===== src/rtl/pos_sweep_pkg.sv =====
// Shared types and helpers for the product-of-sums truth-table sweeper.
// Optional feature macro: POS_ONES_COUNT_EN (adds a running count of true minterms).
package pos_sweep_pkg;

  localparam int unsigned N_MAX       = 8;
  localparam int unsigned CLAUSES_MAX = 8;

  typedef enum logic [1:0] {
    StIdle = 2'd0,
    StRun  = 2'd1,
    StDone = 2'd2
  } state_t;

  // Width of the truth table for n inputs.
  function automatic int unsigned tt_width(input int unsigned n);
    return 32'd1 << n;
  endfunction

endpackage


===== src/rtl/pos_sweep_eval_if.sv =====
// Control/result bundle between a requester and the pos_sweep_eval engine.
// Optional feature macro: POS_ONES_COUNT_EN (adds ones_cnt).
interface pos_sweep_eval_if
  import pos_sweep_pkg::*;
#(
  parameter int unsigned N       = 4,
  parameter int unsigned CLAUSES = 3
) ();

  logic                     start;
  logic [CLAUSES*N-1:0]     pos_mask;
  logic [CLAUSES*N-1:0]     neg_mask;
  logic [CLAUSES-1:0]       clause_en;
  logic                     busy;
  logic [N-1:0]             m;
  logic                     s;
  logic                     valid;
  logic [tt_width(N)-1:0]   tt;
  logic                     done;
`ifdef POS_ONES_COUNT_EN
  logic [N:0]               ones_cnt;
`endif

  modport master (
    output start, pos_mask, neg_mask, clause_en,
`ifdef POS_ONES_COUNT_EN
    input  ones_cnt,
`endif
    input  busy, m, s, valid, tt, done
  );

  modport slave (
    input  start, pos_mask, neg_mask, clause_en,
`ifdef POS_ONES_COUNT_EN
    output ones_cnt,
`endif
    output busy, m, s, valid, tt, done
  );

endinterface


===== src/rtl/pos_clause_eval.sv =====
// One product-of-sums clause: OR of the selected literals of minterm m.
// An empty clause is 0; a disabled clause is 1 so it drops out of the AND.
module pos_clause_eval #(
  parameter int unsigned N = 4
) (
  input  logic [N-1:0] i_m,
  input  logic [N-1:0] i_pos,
  input  logic [N-1:0] i_neg,
  input  logic         i_en,
  output logic         o_clause
);

  logic w_any_lit;

  // Literal x_i is true when m[i] = 1, literal ~x_i when m[i] = 0.
  always_comb begin
    w_any_lit = |((i_m & i_pos) | (~i_m & i_neg));
    o_clause  = ~i_en | w_any_lit;
  end

endmodule


===== src/rtl/pos_sweep_eval.sv =====
// Sweeps every minterm of an N-input product-of-sums function, one per clock,
// building the full truth table and pulsing done after the last minterm.
// Optional feature macro: POS_ONES_COUNT_EN (running count of true minterms).
module pos_sweep_eval
  import pos_sweep_pkg::*;
#(
  parameter int unsigned N       = 4,
  parameter int unsigned CLAUSES = 3
) (
  input  logic              i_clk,
  input  logic              i_reset,
  pos_sweep_eval_if.slave   io_bus
);

  localparam int unsigned  TtW  = tt_width(N);
  localparam logic [N-1:0] MMax = '1;

  if (N == 0 || N > N_MAX) begin : g_bad_n
    $error("pos_sweep_eval: N out of range 1..8");
  end
  if (CLAUSES == 0 || CLAUSES > CLAUSES_MAX) begin : g_bad_clauses
    $error("pos_sweep_eval: CLAUSES out of range 1..8");
  end

  state_t               r_state;
  state_t               w_state_nxt;
  logic                 w_accept;
  logic [N-1:0]         r_m;
  logic [TtW-1:0]       r_tt;
  logic [CLAUSES*N-1:0] r_pos;
  logic [CLAUSES*N-1:0] r_neg;
  logic [CLAUSES-1:0]   r_en;
  logic [CLAUSES-1:0]   w_clause;
  logic                 w_s;

  for (genvar k = 0; k < CLAUSES; k++) begin : g_clause
    pos_clause_eval #(
      .N (N)
    ) u_clause (
      .i_m      (r_m),
      .i_pos    (r_pos[k*N +: N]),
      .i_neg    (r_neg[k*N +: N]),
      .i_en     (r_en[k]),
      .o_clause (w_clause[k])
    );
  end

  assign w_s = &w_clause;

  // State register.
  always_ff @(posedge i_clk) begin
    if (i_reset) begin
      r_state <= StIdle;
    end else begin
      r_state <= w_state_nxt;
    end
  end

  // Next state; start is only honoured outside RUN.
  always_comb begin
    w_state_nxt = r_state;
    w_accept    = 1'b0;
    unique case (r_state)
      StIdle: begin
        if (io_bus.start) begin
          w_state_nxt = StRun;
          w_accept    = 1'b1;
        end
      end
      StRun: begin
        if (r_m == MMax) w_state_nxt = StDone;
      end
      StDone: begin
        if (io_bus.start) begin
          w_state_nxt = StRun;
          w_accept    = 1'b1;
        end else begin
          w_state_nxt = StIdle;
        end
      end
      default: w_state_nxt = StIdle;
    endcase
  end

  // Mask latches, minterm counter and truth-table write; m wraps to 0 on the last minterm.
  always_ff @(posedge i_clk) begin
    if (i_reset) begin
      r_m   <= '0;
      r_tt  <= '0;
      r_pos <= '0;
      r_neg <= '0;
      r_en  <= '0;
    end else if (w_accept) begin
      r_m   <= '0;
      r_tt  <= '0;
      r_pos <= io_bus.pos_mask;
      r_neg <= io_bus.neg_mask;
      r_en  <= io_bus.clause_en;
    end else if (r_state == StRun) begin
      r_tt[r_m] <= w_s;
      r_m       <= r_m + N'(1);
    end
  end

`ifdef POS_ONES_COUNT_EN
  logic [N:0] r_ones;

  // Running popcount of the truth table being built.
  always_ff @(posedge i_clk) begin
    if (i_reset) begin
      r_ones <= '0;
    end else if (w_accept) begin
      r_ones <= '0;
    end else if (r_state == StRun) begin
      r_ones <= r_ones + (N+1)'(w_s);
    end
  end

  assign io_bus.ones_cnt = r_ones;
`endif

  assign io_bus.busy  = (r_state == StRun);
  assign io_bus.valid = (r_state == StRun);
  assign io_bus.done  = (r_state == StDone);
  assign io_bus.m     = r_m;
  assign io_bus.s     = w_s;
  assign io_bus.tt    = r_tt;

endmodule

===== src/flat_wrapper.sv =====
// flat-port wrapper written by rule: the top's interface ports become plain ports
module pos_sweep_eval_flat import pos_sweep_pkg::*;
#(
  parameter int unsigned N       = 4,
  parameter int unsigned CLAUSES = 3
)
  (i_clk, i_reset, io_bus_start, io_bus_pos_mask, io_bus_neg_mask, io_bus_clause_en, io_bus_busy, io_bus_m, io_bus_s, io_bus_valid, io_bus_tt, io_bus_done);
  pos_sweep_eval_if #(.N(N), .CLAUSES(CLAUSES)) io_bus_i ();
  input  logic i_clk;
  input  logic i_reset;
  input wire logic [$bits(io_bus_i.start)-1:0] io_bus_start;
  input wire logic [$bits(io_bus_i.pos_mask)-1:0] io_bus_pos_mask;
  input wire logic [$bits(io_bus_i.neg_mask)-1:0] io_bus_neg_mask;
  input wire logic [$bits(io_bus_i.clause_en)-1:0] io_bus_clause_en;
  output wire logic [$bits(io_bus_i.busy)-1:0] io_bus_busy;
  output wire logic [$bits(io_bus_i.m)-1:0] io_bus_m;
  output wire logic [$bits(io_bus_i.s)-1:0] io_bus_s;
  output wire logic [$bits(io_bus_i.valid)-1:0] io_bus_valid;
  output wire logic [$bits(io_bus_i.tt)-1:0] io_bus_tt;
  output wire logic [$bits(io_bus_i.done)-1:0] io_bus_done;
  assign io_bus_i.start = io_bus_start;
  assign io_bus_i.pos_mask = io_bus_pos_mask;
  assign io_bus_i.neg_mask = io_bus_neg_mask;
  assign io_bus_i.clause_en = io_bus_clause_en;
  assign io_bus_busy = io_bus_i.busy;
  assign io_bus_m = io_bus_i.m;
  assign io_bus_s = io_bus_i.s;
  assign io_bus_valid = io_bus_i.valid;
  assign io_bus_tt = io_bus_i.tt;
  assign io_bus_done = io_bus_i.done;
  pos_sweep_eval #(.N(N), .CLAUSES(CLAUSES)) u_core (.i_clk(i_clk), .i_reset(i_reset), .io_bus(io_bus_i));
endmodule

===== config.mk =====
export PLATFORM = ihp-sg13g2
export DESIGN_NAME = pos_sweep_eval_flat
export DESIGN_NICKNAME = d
export VERILOG_FILES = /design/src/rtl/pos_sweep_pkg.sv /design/src/rtl/pos_sweep_eval_if.sv /design/src/rtl/pos_clause_eval.sv /design/src/rtl/pos_sweep_eval.sv /design/src/flat_wrapper.sv
export SDC_FILE = /design/constraint.sdc
export NUM_CORES = 1
export LEC_CHECK = 0
export BUFFER_PORTS_ARGS = -buffer_cell sg13g2_buf_2
export CAP_MARGIN = 20
export CORE_MARGIN = 25
export CORE_UTILIZATION = 58
export CTS_BUF_LIST = sg13g2_buf_2
export DETAILED_ROUTE_END_ITERATION = 8
export GPL_ROUTABILITY_DRIVEN = 0
export PLACE_DENSITY = 0.87
export SLEW_MARGIN = 20
export SYNTH_ARGS = -nofsm -noshare
export SYNTH_HDL_FRONTEND = slang
export SYNTH_SLANG_ARGS = --single-unit

===== constraint.sdc =====
create_clock -name i_clk -period 1.7 [get_ports i_clk]
set_input_delay 0.34 -clock i_clk [delete_from_list [all_inputs] [get_ports i_clk]]
set_output_delay 0.34 -clock i_clk [all_outputs]
set_load 0.02 [all_outputs]

===== ihp-sg13g2_excerpts/config.mk =====
# Some lines of ihp-sg13g2/config.mk
# A value set with ?= is a default, which the design's own settings replace.
export DONT_USE_CELLS += \
sg13g2_lgcp_1 \
sg13g2_sighold \
sg13g2_slgcp_1 \
sg13g2_dfrbp_2
export IO_PLACER_V ?= Metal2
export IO_PLACER_H ?= Metal3
export MIN_ROUTING_LAYER    ?= Metal2
export MAX_ROUTING_LAYER    ?= Metal5

===== ihp-sg13g2_excerpts/tech.lef =====
# Some lines of ihp-sg13g2/lef/sg13g2_tech.lef
LAYER Metal1
  TYPE ROUTING ;
  DIRECTION HORIZONTAL ;
  PITCH 0.42 ;
  WIDTH 0.16 ;
END Metal1
LAYER Metal2
  TYPE ROUTING ;
  DIRECTION VERTICAL ;
  PITCH 0.48 ;
  WIDTH 0.20 ;
END Metal2
LAYER Metal3
  TYPE ROUTING ;
  DIRECTION HORIZONTAL ;
  PITCH 0.42 ;
  WIDTH 0.20 ;
END Metal3
LAYER Metal4
  TYPE ROUTING ;
  DIRECTION VERTICAL ;
  PITCH 0.48 ;
  WIDTH 0.20 ;
END Metal4
LAYER Metal5
  TYPE ROUTING ;
  DIRECTION HORIZONTAL ;
  PITCH 0.42 ;
  WIDTH 0.20 ;
END Metal5
# Some lines of ihp-sg13g2/lef/sg13g2_stdcell.lef
SITE CoreSite
  CLASS CORE ;
  SIZE 0.48 BY 3.78 ;
END CoreSite

===== ihp-sg13g2_excerpts/setRC.tcl =====
# Some lines of ihp-sg13g2/setRC.tcl
# Resistance in kohm and capacitance in pF, per um of wire. Final timing uses extracted values instead.
set_layer_rc -layer Metal2 -resistance 2.53519E-03 -capacitance 1.69121E-04
set_layer_rc -layer Metal3 -resistance 1.54329E-03 -capacitance 1.82832E-04
set_layer_rc -layer Metal4 -resistance 6.31424E-04 -capacitance 1.66454E-04
set_layer_rc -layer Metal5 -resistance 6.84051E-04 -capacitance 8.57431E-05
set_wire_rc -signal -resistance 2.07259E-03 -capacitance 1.73072E-04
set_wire_rc -clock -resistance 2.48603E-03 -capacitance 1.44812E-04

===== ihp-sg13g2_excerpts/cells.lib =====
/* An excerpt, not the whole library; the values are those that the flow read. Cells: for some kinds
   of gate, the type with the most instances after synthesis of run 1. It also covers part of the
   worst setup path after layout of run 1. Delay tables are given for some arcs of that path, cut to
   the rows and columns near its slews and loads. Of an arc's conditions, only those that set its
   delay on the path are kept. Other cells, attributes and tables are omitted. */
/* ihp-sg13g2/lib/sg13g2_stdcell_typ_1p20V_25C.lib */
library (sg13g2_stdcell_typ_1p20V_25C) {
  delay_model : table_lookup;
  capacitive_load_unit (1,pf);
  leakage_power_unit : "1pW";
  time_unit : "1ns";
  voltage_unit : "1V";
  nom_temperature : 25;
  nom_voltage : 1.2;
  operating_conditions (sg13g2_stdcell_typ_1p20V_25C) {
    process : 1;
    temperature : 25;
    voltage : 1.2;
  }
  lu_table_template (TIMING_DELAY_7x7ds1) {
    variable_1 : input_net_transition;
    variable_2 : total_output_net_capacitance;
  }
  cell (sg13g2_a21oi_1) {
    area : 9.072;
    cell_leakage_power : 114.477;
    pin (Y) {
      direction : "output";
      function : "!((A1*A2)+B1)";
    }
    pin (A1) {
      direction : "input";
      capacitance : 0.00301392;
    }
    pin (A2) {
      direction : "input";
      capacitance : 0.00304949;
    }
    pin (B1) {
      direction : "input";
      capacitance : 0.00287829;
    }
  }
  cell (sg13g2_a221oi_1) {
    area : 14.5152;
    pin (Y) {
      direction : "output";
      function : "!((A1*A2)+(B1*B2)+C1)";
      timing () {
        related_pin : "B2";
        timing_sense : negative_unate;
        timing_type : combinational;
        when : "(A1 * !A2 * B1 * !C1)";
        cell_rise (TIMING_DELAY_7x7ds1) {
          index_1 ("0.0186, 0.0966");
          index_2 ("0.001, 0.0234, 0.039");
          values ( \
            "0.107336, 0.3069, 0.444153", \
            "0.136267, 0.33759, 0.475176" \
          );
        }
      }
    }
    pin (A1) {
      direction : "input";
      capacitance : 0.00296655;
    }
    pin (A2) {
      direction : "input";
      capacitance : 0.00300247;
    }
    pin (B1) {
      direction : "input";
      capacitance : 0.00292453;
    }
    pin (B2) {
      direction : "input";
      capacitance : 0.00302059;
    }
    pin (C1) {
      direction : "input";
      capacitance : 0.0028559;
    }
  }
  cell (sg13g2_and2_1) {
    area : 9.072;
    pin (X) {
      direction : "output";
      function : "(A*B)";
      timing () {
        related_pin : "A";
        timing_sense : positive_unate;
        timing_type : combinational;
        cell_fall (TIMING_DELAY_7x7ds1) {
          index_1 ("0.0186, 0.0966");
          index_2 ("0.001, 0.0234");
          values ( \
            "0.0563805, 0.112298", \
            "0.0899375, 0.147249" \
          );
        }
      }
    }
    pin (A) {
      direction : "input";
      capacitance : 0.00254256;
    }
    pin (B) {
      direction : "input";
      capacitance : 0.00253612;
    }
  }
  cell (sg13g2_buf_1) {
    area : 7.2576;
    pin (X) {
      direction : "output";
      function : "A";
      timing () {
        related_pin : "A";
        timing_sense : positive_unate;
        timing_type : combinational;
        cell_fall (TIMING_DELAY_7x7ds1) {
          index_1 ("0.0186, 0.0966, 0.174");
          index_2 ("0.001, 0.0234, 0.039");
          values ( \
            "0.0526983, 0.107891, 0.142774", \
            "0.0854813, 0.142136, 0.177085", \
            "0.105421, 0.163464, 0.198522" \
          );
        }
      }
    }
    pin (A) {
      direction : "input";
      capacitance : 0.00226339;
    }
  }
  cell (sg13g2_buf_2) {
    area : 9.072;
    pin (X) {
      direction : "output";
      function : "A";
      timing () {
        related_pin : "A";
        timing_sense : positive_unate;
        timing_type : combinational;
        cell_fall (TIMING_DELAY_7x7ds1) {
          index_1 ("0.0186, 0.0966");
          index_2 ("0.001, 0.0468");
          values ( \
            "0.0610477, 0.122568", \
            "0.0973287, 0.160149" \
          );
        }
      }
    }
    pin (A) {
      direction : "input";
      capacitance : 0.00261926;
    }
  }
  cell (sg13g2_dfrbpq_1) {
    area : 48.9888;
    cell_leakage_power : 510.516;
    pin (Q) {
      direction : "output";
      function : "IQ";
      timing () {
        related_pin : "CLK";
        timing_sense : non_unate;
        timing_type : rising_edge;
        cell_fall (TIMING_DELAY_7x7ds1) {
          index_1 ("0.0186, 0.0966");
          index_2 ("0.001, 0.0234, 0.039");
          values ( \
            "0.154285, 0.209118, 0.243731", \
            "0.191894, 0.246853, 0.281603" \
          );
        }
      }
    }
    pin (CLK) {
      direction : "input";
      capacitance : 0.00276968;
    }
    pin (D) {
      direction : "input";
      capacitance : 0.00141962;
    }
    pin (RESET_B) {
      direction : "input";
      capacitance : 0.00508666;
    }
    ff (IQ,IQN) {
      clear : "RESET_B'";
      clocked_on : "CLK";
      next_state : "D";
    }
  }
  cell (sg13g2_nand2_1) {
    area : 7.2576;
    cell_leakage_power : 81.2456;
    pin (Y) {
      direction : "output";
      function : "!(A*B)";
    }
    pin (A) {
      direction : "input";
      capacitance : 0.00288593;
    }
    pin (B) {
      direction : "input";
      capacitance : 0.00297812;
    }
  }
  cell (sg13g2_nand4_1) {
    area : 10.8864;
    pin (Y) {
      direction : "output";
      function : "!(A*B*C*D)";
      timing () {
        related_pin : "B";
        timing_sense : negative_unate;
        timing_type : combinational;
        cell_fall (TIMING_DELAY_7x7ds1) {
          index_1 ("0.0186, 0.0966, 0.174");
          index_2 ("0.001, 0.0234");
          values ( \
            "0.0712232, 0.249198", \
            "0.0971045, 0.281225", \
            "0.115536, 0.311595" \
          );
        }
      }
    }
    pin (A) {
      direction : "input";
      capacitance : 0.00287103;
    }
    pin (B) {
      direction : "input";
      capacitance : 0.00301034;
    }
    pin (C) {
      direction : "input";
      capacitance : 0.00302907;
    }
    pin (D) {
      direction : "input";
      capacitance : 0.00299934;
    }
  }
  cell (sg13g2_nor2_1) {
    area : 7.2576;
    cell_leakage_power : 82.9235;
    pin (Y) {
      direction : "output";
      function : "!(A+B)";
    }
    pin (A) {
      direction : "input";
      capacitance : 0.00304068;
    }
    pin (B) {
      direction : "input";
      capacitance : 0.00291906;
    }
  }
  cell (sg13g2_or2_1) {
    area : 9.072;
    pin (X) {
      direction : "output";
      function : "(A+B)";
      timing () {
        related_pin : "B";
        timing_sense : positive_unate;
        timing_type : combinational;
        cell_fall (TIMING_DELAY_7x7ds1) {
          index_1 ("0.0186, 0.0966, 0.174");
          index_2 ("0.001, 0.0234");
          values ( \
            "0.0860163, 0.150795", \
            "0.117977, 0.183621", \
            "0.140645, 0.207804" \
          );
        }
      }
    }
    pin (A) {
      direction : "input";
      capacitance : 0.00246875;
    }
    pin (B) {
      direction : "input";
      capacitance : 0.00229712;
    }
  }
}

# ---- The excerpt's cells in the synthesized netlist of run 1
# lib_cell n area_um2
set synth_cell_usage {}
lappend synth_cell_usage {nand2_1 69 500.8}
lappend synth_cell_usage {dfrbpq_1 49 2400.5}
lappend synth_cell_usage {a21oi_1 44 399.2}
lappend synth_cell_usage {nor2_1 14 101.6}
lappend synth_cell_usage {buf_1 11 79.8}
lappend synth_cell_usage {nand4_1 7 76.2}
lappend synth_cell_usage {a221oi_1 2 29.0}
lappend synth_cell_usage {and2_1 1 9.1}
lappend synth_cell_usage {buf_2 1 9.1}
lappend synth_cell_usage {or2_1 1 9.1}
lappend synth_cell_usage {{other types (21)} 70 898.0}
lappend synth_cell_usage {{all cells} 269 4512.3}

# ---- Slew, load and delay along the final worst setup path of run 1
# With extracted wires. A load is pins plus wire; the timer also models wire resistance, so a delay can differ from the table's value at that load.
dict set report layout_path_start {
  path_kind {register to output}
  launch_clock_arrival_ns 0.2576
}
# lib_cell pins edges wire_delay_in_ns input_transition_ns fanout load_cap_pF arc_delay_ns out_arrival_ns
set layout_path_arcs {}
lappend layout_path_arcs {dfrbpq_1 CLK->Q rise->fall 0.0000 0.0721 5 0.0226 0.2330 0.4906}
lappend layout_path_arcs {or2_1 B->X fall->fall 0.0001 0.0766 1 0.0034 0.1167 0.6074}
lappend layout_path_arcs {a221oi_1 B2->Y fall->rise 0.0000 0.0296 1 0.0056 0.1523 0.7597}
lappend layout_path_arcs {nand4_1 B->Y rise->fall 0.0000 0.1362 1 0.0059 0.1478 0.9075}
lappend layout_path_arcs {buf_1 A->X fall->fall 0.0001 0.1095 6 0.0212 0.1400 1.0475}
lappend layout_path_arcs {and2_1 A->X fall->fall 0.0001 0.0747 1 0.0033 0.0864 1.1340}
lappend layout_path_arcs {buf_2 A->X fall->fall 0.0000 0.0251 1 0.0244 0.0953 1.2294}
dict set report layout_path_end {
  t_arrival_ns 1.2299
  required_time_ns 1.3600
  slack_ns 0.1301
}

==> results_dict.tcl, run 1 <==
set metrics [dict create \
    status "finished clean" \
    clk_latency_ps 270 \
    pwr-share-seq 0.751 \
    n_antenna_cell 0 \
    final_cells 389 \
    path_class "reg -> out" \
    period_share 0.923 \
    worst_pin_slew_ps 275 \
    cts_tree "done" \
    fin_nets 414 \
    tapCellCount 0 \
    yosysUniqueCellTypes 31 \
    clk_pin_slew_ps 80 \
    power.share.switching 0.171 \
    seq_area_frac_synth 0.532 \
    cts_sinks 49 \
    power.leakage_uw 0.143 \
    die_area_um2 19100 \
    yosys_warnings 1 \
    synth-seq-cells 49 \
    htree_levels 3 \
    ir_drop_v 0.00269 \
    dp_hpwl_um 7390 \
    grt_max_degree 9 \
    period_needed_ps 1570 \
    worstPathMaxFanout 6 \
    cts_buffer_depth 2 \
    synth.cell_area_um2 4510 \
    clockRootBuffer "buf_2" \
    grt_pass1_vias 2175 \
    place_inst 373 \
    worst_setup_path_end_kind "output pin" \
    fmax_ghz 0.637 \
    start_kind "flip-flop" \
    cp.required_ps 1360 \
    powerDensity_nw_per_um2 402 \
    io-pin-count 54 \
    gr-usage-all-layers 0.0642 \
    finalHoldViolations 0 \
    ant_nets 0 \
    wl_um 8880 \
    min_path_type "in -> reg" \
    drc 0 \
    final-setup-viol-count 0 \
    switchingPower_uw 366 \
    path_cells "or2_1 > a221oi_1 > nand4_1 > buf_1 > and2_1 > buf_2" \
    io_buffers 53 \
    synth_ff_type "dfrbpq_1" \
    drv_fanout 0 \
    fin_ws_ps 130 \
    n_fill_cell 336 \
    hold_buffers 0 \
    utilization 0.734 \
    drv_slew 0 \
    drv_cap 0 \
    numCtsBuffers 9 \
    skew_ps 13.7 \
    core_um2 7260 \
    wl_per_cell_um 22.8 \
    grt_setup_unrepaired "false" \
    place_ws_ps 415 \
    drtPass1Iterations 4 \
    antenna_found_initial 0 \
    power_frac_comb 0.081 \
    synth_area_per_cell_um2 16.8 \
    clock_power_share 0.168 \
    critical_path_arrival_ps 1230 \
    start_util 0.621 \
    whs_ps 235 \
    cpPeakStageDelay_ps 230 \
    viasPerCell 5.43 \
    p_int_uw 1780 \
    grt_pass1_wl_um 13800 \
    row_count 22 \
    crit_slowest_cell "dfrbpq_1" \
    overflow 0 \
    die_x_um 138 \
    die_h_um 138 \
    area_growth_pct 18.2 \
    syn-instance-count 269 \
    dr_total_vias 2111 \
    drive_above_1_share 0.185 \
    max_slew_margin 0.890 \
    drt_iter0_drc 114 \
    finalSetupTns_ps 0 \
]
[layout make-up]
class | instances | area, um^2 | share of cell area
flip-flops and latches | 49 | 2400 | 0.450
clock inverters | 7 | 38.1 | 0.00715
tie cells | 49 | 356 | 0.0667
repair buffers | 77 | 655 | 0.123
multi-input cells | 195 | 1780 | 0.334
inverters | 3 | 18.1 | 0.00340
clock buffers | 9 | 81.6 | 0.0153
[power by group through the flow]
stage          sequential [uW]  clock, uW  combinational, uW
2_1_floorplan             1640          0                130
3_3_place_gp              1640          0                164
3_5_place_dp              1640          0                171
4_1_cts                   1610        371                171
5_1_grt                   1610        417                195
6_report                  1610        361                173
[final timing paths]
path                  startpoint                   to  slack [ps]  cells past startpoint
min reg2reg      u_core.r_pos[6]      u_core.r_pos[6]         310                      2
min          io_bus_neg_mask[10]     u_core.r_neg[10]         230                      3
max reg2reg   u_core.io_bus.m[2]  u_core.io_bus.tt[8]         450                      6
max           u_core.io_bus.m[0]             io_bus_s         130                      6
[worst max-delay path: cells and delay by family (launching register included)]
family	cells	cell delay [ps]
simple gates	3	360
buf+inv	2	240
flops	1	230
compound gates	1	150
[layout by cell type (no fill, tap or decap), types with 3 or more instances in the layout]
| cell | n |
|---|---|
| nand3b_1 | 3 |
| a21oi_1 | 44 |
| nor2_1 | 14 |
| buf_2 | 62 |
| inv_1 | 9 |
| tiehi | 49 |
| buf_1 | 24 |
| mux2_1 | 6 |
| a22oi_1 | 3 |
| nand3_1 | 11 |
| nand4_1 | 7 |
| nand2b_1 | 7 |
| dfrbpq_1 | 48 |
| nand2_1 | 69 |
| o21ai_1 | 7 |
| nor2b_1 | 8 |
[synthesized netlist by cell type, types with 2 or more instances]
| cell | count | share of area |
|---|---|---|
| nor2_1 | 14 | 0.023 |
| o21ai_1 | 7 | 0.014 |
| a21oi_1 | 44 | 0.088 |
| nand2b_1 | 7 | 0.014 |
| mux2_2 | 2 | 0.0088 |
| nor3_2 | 2 | 0.0072 |
| nand2_1 | 69 | 0.11 |
| nand4_1 | 7 | 0.017 |
| inv_1 | 2 | 0.0024 |
| nor2b_1 | 8 | 0.016 |
| nand3_1 | 11 | 0.022 |
| xnor2_1 | 2 | 0.0064 |
| a221oi_1 | 2 | 0.0064 |
| mux2_1 | 6 | 0.024 |
| nand2b_2 | 2 | 0.0064 |
| buf_1 | 11 | 0.018 |
| nand3b_1 | 3 | 0.0084 |
| buf_4 | 2 | 0.0064 |
| dfrbpq_1 | 49 | 0.53 |
| a22oi_1 | 3 | 0.0072 |
| buf_8 | 6 | 0.031 |
[cells by family after synthesis]
| logic type | synth area share |
|---|---|
| DFF | 0.532 |
| AOI/OAI and AO/OA | 0.116 |
| buffers and inverters | 0.0716 |
| muxes | 0.0330 |
| other | 0.00161 |
| and+or+nand+nor | 0.236 |
| xor gates and xnor gates | 0.00965 |
[sequential cells by signal (all words and copies together), names as in the netlist]
name              count
u_core.r_en           3
u_core.r_pos         12
u_core.r_state        2
u_core.r_neg         12
u_core.io_bus.m       4
u_core.io_bus.tt     16
[metrics by stage]
step	area, um^2	total power (uW)
global route	5330	2220
floorplan	4860	1770
finish	5330	2150
global placement	5210	1810
CTS	5330	2150
detailed placement	5210	1820
[timing repair]
action	4_1_cts	5_1_grt
setup buffers	0	0
endpoints found under the setup margin	0	1
gates resized for setup	0	1
[per-layer routing]
| metal | up-vias | wire [um] | GRT usage |
|---|---|---|---|
| Metal5 | - | 0 | 0 |
| Metal4 | 0 | 336 | 0.000468 |
| Metal3 | 46 | 3720 | 0.0963 |
| Metal2 | 941 | 4830 | 0.168 |
| Metal1 | 1124 | - | - |
Power figures use the tool's default switching activity.
==> run 2: changes to the inputs <==
- ABC_AREA: not set -> 1
- HOLD_SLACK_MARGIN: not set -> 0.06
- PLACE_DENSITY: 0.87 -> 0.88
==> run 2 against run 1 <==
Against the previous run: utilization increased by 0.058 points; register-to-register slack improved by 20 ps; power increased by 1.6%; sequential share of layout area increased by 0.50 points; critical path depth increased by 3; fmax increased by 0.44%; sequential power about the same; final cell count increased by 2.6%; hold slack got worse by 3.2 ps; setup slack improved by 6.9 ps.
==> results_dict.tcl, run 2 <==
set metrics [dict create \
    status "finished clean" \
    drive_above_1_share 0.226 \
    drt_iter0_drc 137 \
    dp_hpwl_um 6980 \
    die_x_um 137 \
    yosysUniqueCellTypes 20 \
    core_um2 7190 \
    clk_pin_slew_ps 80 \
    dr_total_vias 2054 \
    cp.required_ps 1360 \
    htree_levels 3 \
    ant_nets 0 \
    crit_buf_inv 4 \
    grt_pass1_vias 2111 \
    clockRootBuffer "buf_2" \
    crit_family "buffers and inverters" \
    drtPass1Iterations 4 \
    largest_reg_flops 16 \
    period_needed_ps 1560 \
    antenna_found_initial 0 \
    synth-seq-cells 49 \
    row_count 22 \
    synthMostInstantiatedCell "o21ai_1" \
    min_path_type "in -> reg" \
    synthTopCellsByCount "o21ai_1, dfrbpq_1, inv_1" \
    finalSetupTns_ps 0 \
    register_area_um2 2400 \
    worst_pin_slew_ps 212 \
    path_class "reg -> out" \
    yosysTopAreaCellShare 0.547 \
    cts_resized 0 \
    worstPathMaxFanout 6 \
    grt_max_degree 9 \
    postCtsSetupBuffers 0 \
    synth.largest_area_cell "dfrbpq_1" \
    period_share 0.919 \
    fmax_ghz 0.640 \
    drv_fanout 0 \
    most-common-layout-cells "buf_2, o21ai_1, tiehi" \
    final-setup-viol-count 0 \
    start_util 0.611 \
    n_antenna_cell 0 \
    hold_buffers 0 \
    viasPerCell 5.15 \
    crit_slowest_cell "dfrbpq_1" \
    yosys_warnings 1 \
    setup.worst_path.end "io_bus_s" \
    io_buffers 53 \
    synth_area_per_cell_um2 15.8 \
    skew_ps 8.06 \
    die_h_um 137 \
    finalHoldViolations 0 \
    cp-startpoint "u_core.io_bus.m[2]" \
    grt_setup_unrepaired "false" \
    drv_cap 0 \
    clk_latency_ps 260 \
    tapCellCount 0 \
    gr-usage-all-layers 0.0633 \
    die_area_um2 18800 \
    overflow 0 \
    path_cells "buf_2 > inv_2 > nand2_1 > nand2_1 > nor2_1 > nand3_1 > nand3_1 > inv_1 > buf_2" \
    cts_buffer_depth 2 \
    r2r-start "u_core.io_bus.m[2]" \
    drc 0 \
    synth.cell_area_um2 4390 \
    io-pin-count 54 \
    multi_input_area_um2 1510 \
    start_kind "flip-flop" \
    max_slew_margin 0.916 \
    final_common_cell "buf_2" \
    synth_ff_type "dfrbpq_1" \
    r2r_slack_ps 470 \
    cpPeakStageDelay_ps 250 \
    worst_setup_path_end_kind "output pin" \
    place_inst 383 \
    wl_um 8520 \
    utilization 0.735 \
    ir_drop_v 0.00577 \
    n_fill_cell 347 \
    cts_tree "done" \
    fin_nets 424 \
    power.leakage_uw 0.144 \
    drv_slew 0 \
    numCtsBuffers 9 \
    syn-instance-count 278 \
    critical_path_arrival_ps 1220 \
    yosys-top-cells-area "dfrbpq_1, o21ai_1, a21oi_1, nand2_1, inv_1" \
    wl_per_cell_um 21.3 \
    seq_area_frac_synth 0.547 \
    area_growth_pct 20.2 \
    r2r_end "u_core.io_bus.tt[12]" \
    grt_pass1_wl_um 13600 \
    cp.depth 9 \
    ff2ff_path_depth 9 \
    powerDensity_nw_per_um2 413 \
    final_cells 399 \
    cts_sinks 49 \
]
==> run 2: layout make-up <==
type	count	area share
inverter	45	0.0505
sequential	49	0.455
multi-input combinational	168	0.286
clock buffer	9	0.0155
tie	49	0.0674
timing repair buffer	72	0.118
clock inverter	7	0.00722
==> run 2: worst min path at each step <==
stage                          from                 to  cells after the start
finish                      i_reset  u_core.r_state[1]                      2
global route                i_reset  u_core.r_state[1]                      2
CTS                         i_reset  u_core.r_state[1]                      2
detailed placement  u_core.r_pos[8]    u_core.r_pos[8]                      2
global placement    u_core.r_neg[4]    u_core.r_neg[4]                      2
floorplan            u_core.r_en[1]     u_core.r_en[1]                      2
==> run 2: cells by family (layout without fill, tap and decap cells) <==
logic type / Yosys count / in the layout / synth area share
AND/OR/NAND/NOR: 75 / 75 / 0.141
buffers and inverters: 60 / 133 / 0.107
AO/OA/AOI/OAI: 93 / 93 / 0.203
other: 1 / 49 / 0.00165
flip-flops: 49 / 49 / 0.547
==> run 2: routing by layer <==
| layer | wire (um) | part of all wire | up-vias | GRT usage |
|---|---|---|---|---|
| Metal5 | 0 | 0 | - | 0 |
| Metal4 | 91 | 0.011 | 0 | 0.000944 |
| Metal3 | 3670 | 0.43 | 14 | 0.0978 |
| Metal2 | 4750 | 0.56 | 915 | 0.162 |
| Metal1 | - | - | 1125 | - |
==> run 2: power breakdown <==
part	total [uW]	switching [uW]	internal, uW
logic	185	123	61.3
registers	1630	19.2	1610
clock network	368	250	118
total	2180	392	1790
==> run 2: metrics by stage <==
| step | hold WS, ps | area (um^2) | power [uW] | worst slack [ps] |
|---|---|---|---|---|
| after floorplan | 266 | 4740 | 1780 | 470 |
| after global placement | 276 | 5150 | 1830 | 427 |
| after detailed placement | 280 | 5150 | 1840 | 397 |
| after CTS | 228 | 5270 | 2180 | 94.4 |
| after global routing | 204 | 5280 | 2250 | 2.54 |
| final | 232 | 5280 | 2180 | 137 |
==> run 3: changes to the inputs <==
- CELL_PAD_IN_SITES_DETAIL_PLACEMENT: not set -> 1
- CELL_PAD_IN_SITES_GLOBAL_PLACEMENT: not set -> 1
- CORE_UTILIZATION: 58 -> 44
- PLACE_DENSITY: 0.88 -> 0.85
- clock period: 1.7 -> 1.67 ns (I/O delays scaled with it)
==> run 3 against run 2 <==
Against the previous run: combinational power increased by 4%; cell area increased by 0.38%; critical endpoint unchanged; routed wire length increased by 9.3%; hold slack got worse by 42 ps; utilization decreased by 19 points; clock skew increased by 3.1 ps; via count decreased by 0.63%; sequential share of layout area decreased by 0.17 points; non-clock buffer count increased by 2; clock-buffer cell count unchanged; largest power group unchanged; die area increased by 20%; setup slack improved by 23 ps.
==> results_dict.tcl, run 3 (synthesized netlist as in run 2, its figures left out) <==
set metrics [dict create \
    powerDensity_nw_per_um2 421 \
    stdcell_area_um2 5300 \
    n_fill_cell 709 \
    dr_total_vias 2041 \
    overflow 0 \
    start_kind "flip-flop" \
    io-pin-count 54 \
    die_h_um 150 \
    fin_nets 426 \
    wl_um 9310 \
    hold_buffers 0 \
    clockRootBuffer "buf_2" \
    min_path_type "in -> reg" \
    area_growth_pct 20.7 \
    numCtsBuffers 9 \
    start_util 0.450 \
    cts_sinks 49 \
    drv_fanout 0 \
    skew_ps 11.2 \
    final-setup-viol-count 0 \
    ant_nets 0 \
    cp.required_ps 1340 \
    finalSetupTns_ps 0 \
    utilization 0.543 \
    n_antenna_cell 0 \
    drc 0 \
    whs_ps 189 \
    dp_hpwl_um 7640 \
    period_share 0.904 \
    most-common-layout-cells "buf_2, o21ai_1, tiehi" \
    drive_above_1_share 0.224 \
    clk_pin_slew_ps 80 \
    wl_per_cell_um 23.2 \
    core_um2 9770 \
    die_area_um2 22500 \
    path_class "reg -> out" \
    viasPerCell 5.09 \
    worstPathMaxFanout 7 \
    final_cells 401 \
    register_area_um2 2400 \
    grt_pass1_vias 2229 \
    period_needed_ps 1510 \
    place_inst 384 \
    io_buffers 53 \
    drv_cap 0 \
    status "finished clean" \
    grt_setup_unrepaired "false" \
    gr-usage-all-layers 0.0600 \
    drv_slew 0 \
    critical_path_arrival_ps 1180 \
    multi_input_area_um2 1510 \
    drtPass1Iterations 4 \
    htree_levels 3 \
    cts_buffer_depth 2 \
    drt_iter0_drc 106 \
    largest_reg_flops 16 \
    fmax_ghz 0.662 \
    worst_pin_slew_ps 215 \
    ir_drop_v 0.00294 \
    antenna_found_initial 0 \
    row_count 26 \
    tapCellCount 0 \
    cts_tree "done" \
    grt_max_degree 9 \
    power.leakage_uw 0.260 \
    final_common_cell "buf_2" \
    die_x_um 150 \
    worst_setup_path_end_kind "output pin" \
    clk_latency_ps 270 \
    max_slew_margin 0.914 \
    place_area_um2 5170 \
    finalHoldViolations 0 \
    grt_pass1_wl_um 14600 \
]
-- run 3: changes by cell type in the layout (fill, tap and decap cells not counted), sizes merged --
cell / change
buf: +2
-- run 3: per-layer routing --
layer / routed length, um / global-route usage / vias up
Metal1: - / - / 1127
Metal2: 5280 / 0.161 / 891
Metal3: 3890 / 0.0876 / 21
Metal4: 116 / 0 / 2
Metal5: 19 / 0 / -
-- run 3: final timing paths --
check / slack [ps] / to / cells past startpoint / start
setup / recovery: 160 / io_bus_s / 8 / u_core.io_bus.m[3]
hold / removal: 190 / u_core.r_state[1] / 2 / i_reset
setup reg to reg: 490 / u_core.io_bus.tt[0] / 8 / u_core.io_bus.m[3]
hold reg to reg: 300 / u_core.r_pos[5] / 2 / u_core.r_pos[5]
-- run 3: worst max-delay path, cell delays in order, from the launching register on --
cell and delay (ps):
dfrbpq_2 250, buf_1 110, nand2_1 70, o21ai_1 60, nor2_1 60, nand2_1 40, nand3_1 150, inv_1 60
buf_2 110
-- run 3: timing repair --
item	in CTS	in global routing
gates resized for setup	0	2
endpoints found under the setup margin	0	1
setup buffers	0	1
-- run 3: cell type report --
cell class | count | area share
flip-flops and latches | 49 | 0.454
multi-input cells | 168 | 0.285
repair buffers | 74 | 0.121
tie cells | 49 | 0.0671
inverters | 45 | 0.0503
clock buffers | 9 | 0.0154
clock inverters | 7 | 0.00719
-- run 3: where the power goes --
group / switching (uW) / internal [uW]
Sequential: 21.2 / 1640
Combinational: 129 / 64.3
Clock: 259 / 120
Total: 408 / 1820
-- run 3: through the flow --
stage / total power (uW) / setup WS (ps)
floorplan: 1820 / 446
global placement: 1870 / 420
detailed placement: 1880 / 386
CTS: 2240 / 38.8
global route: 2320 / 15.0
finish: 2230 / 160
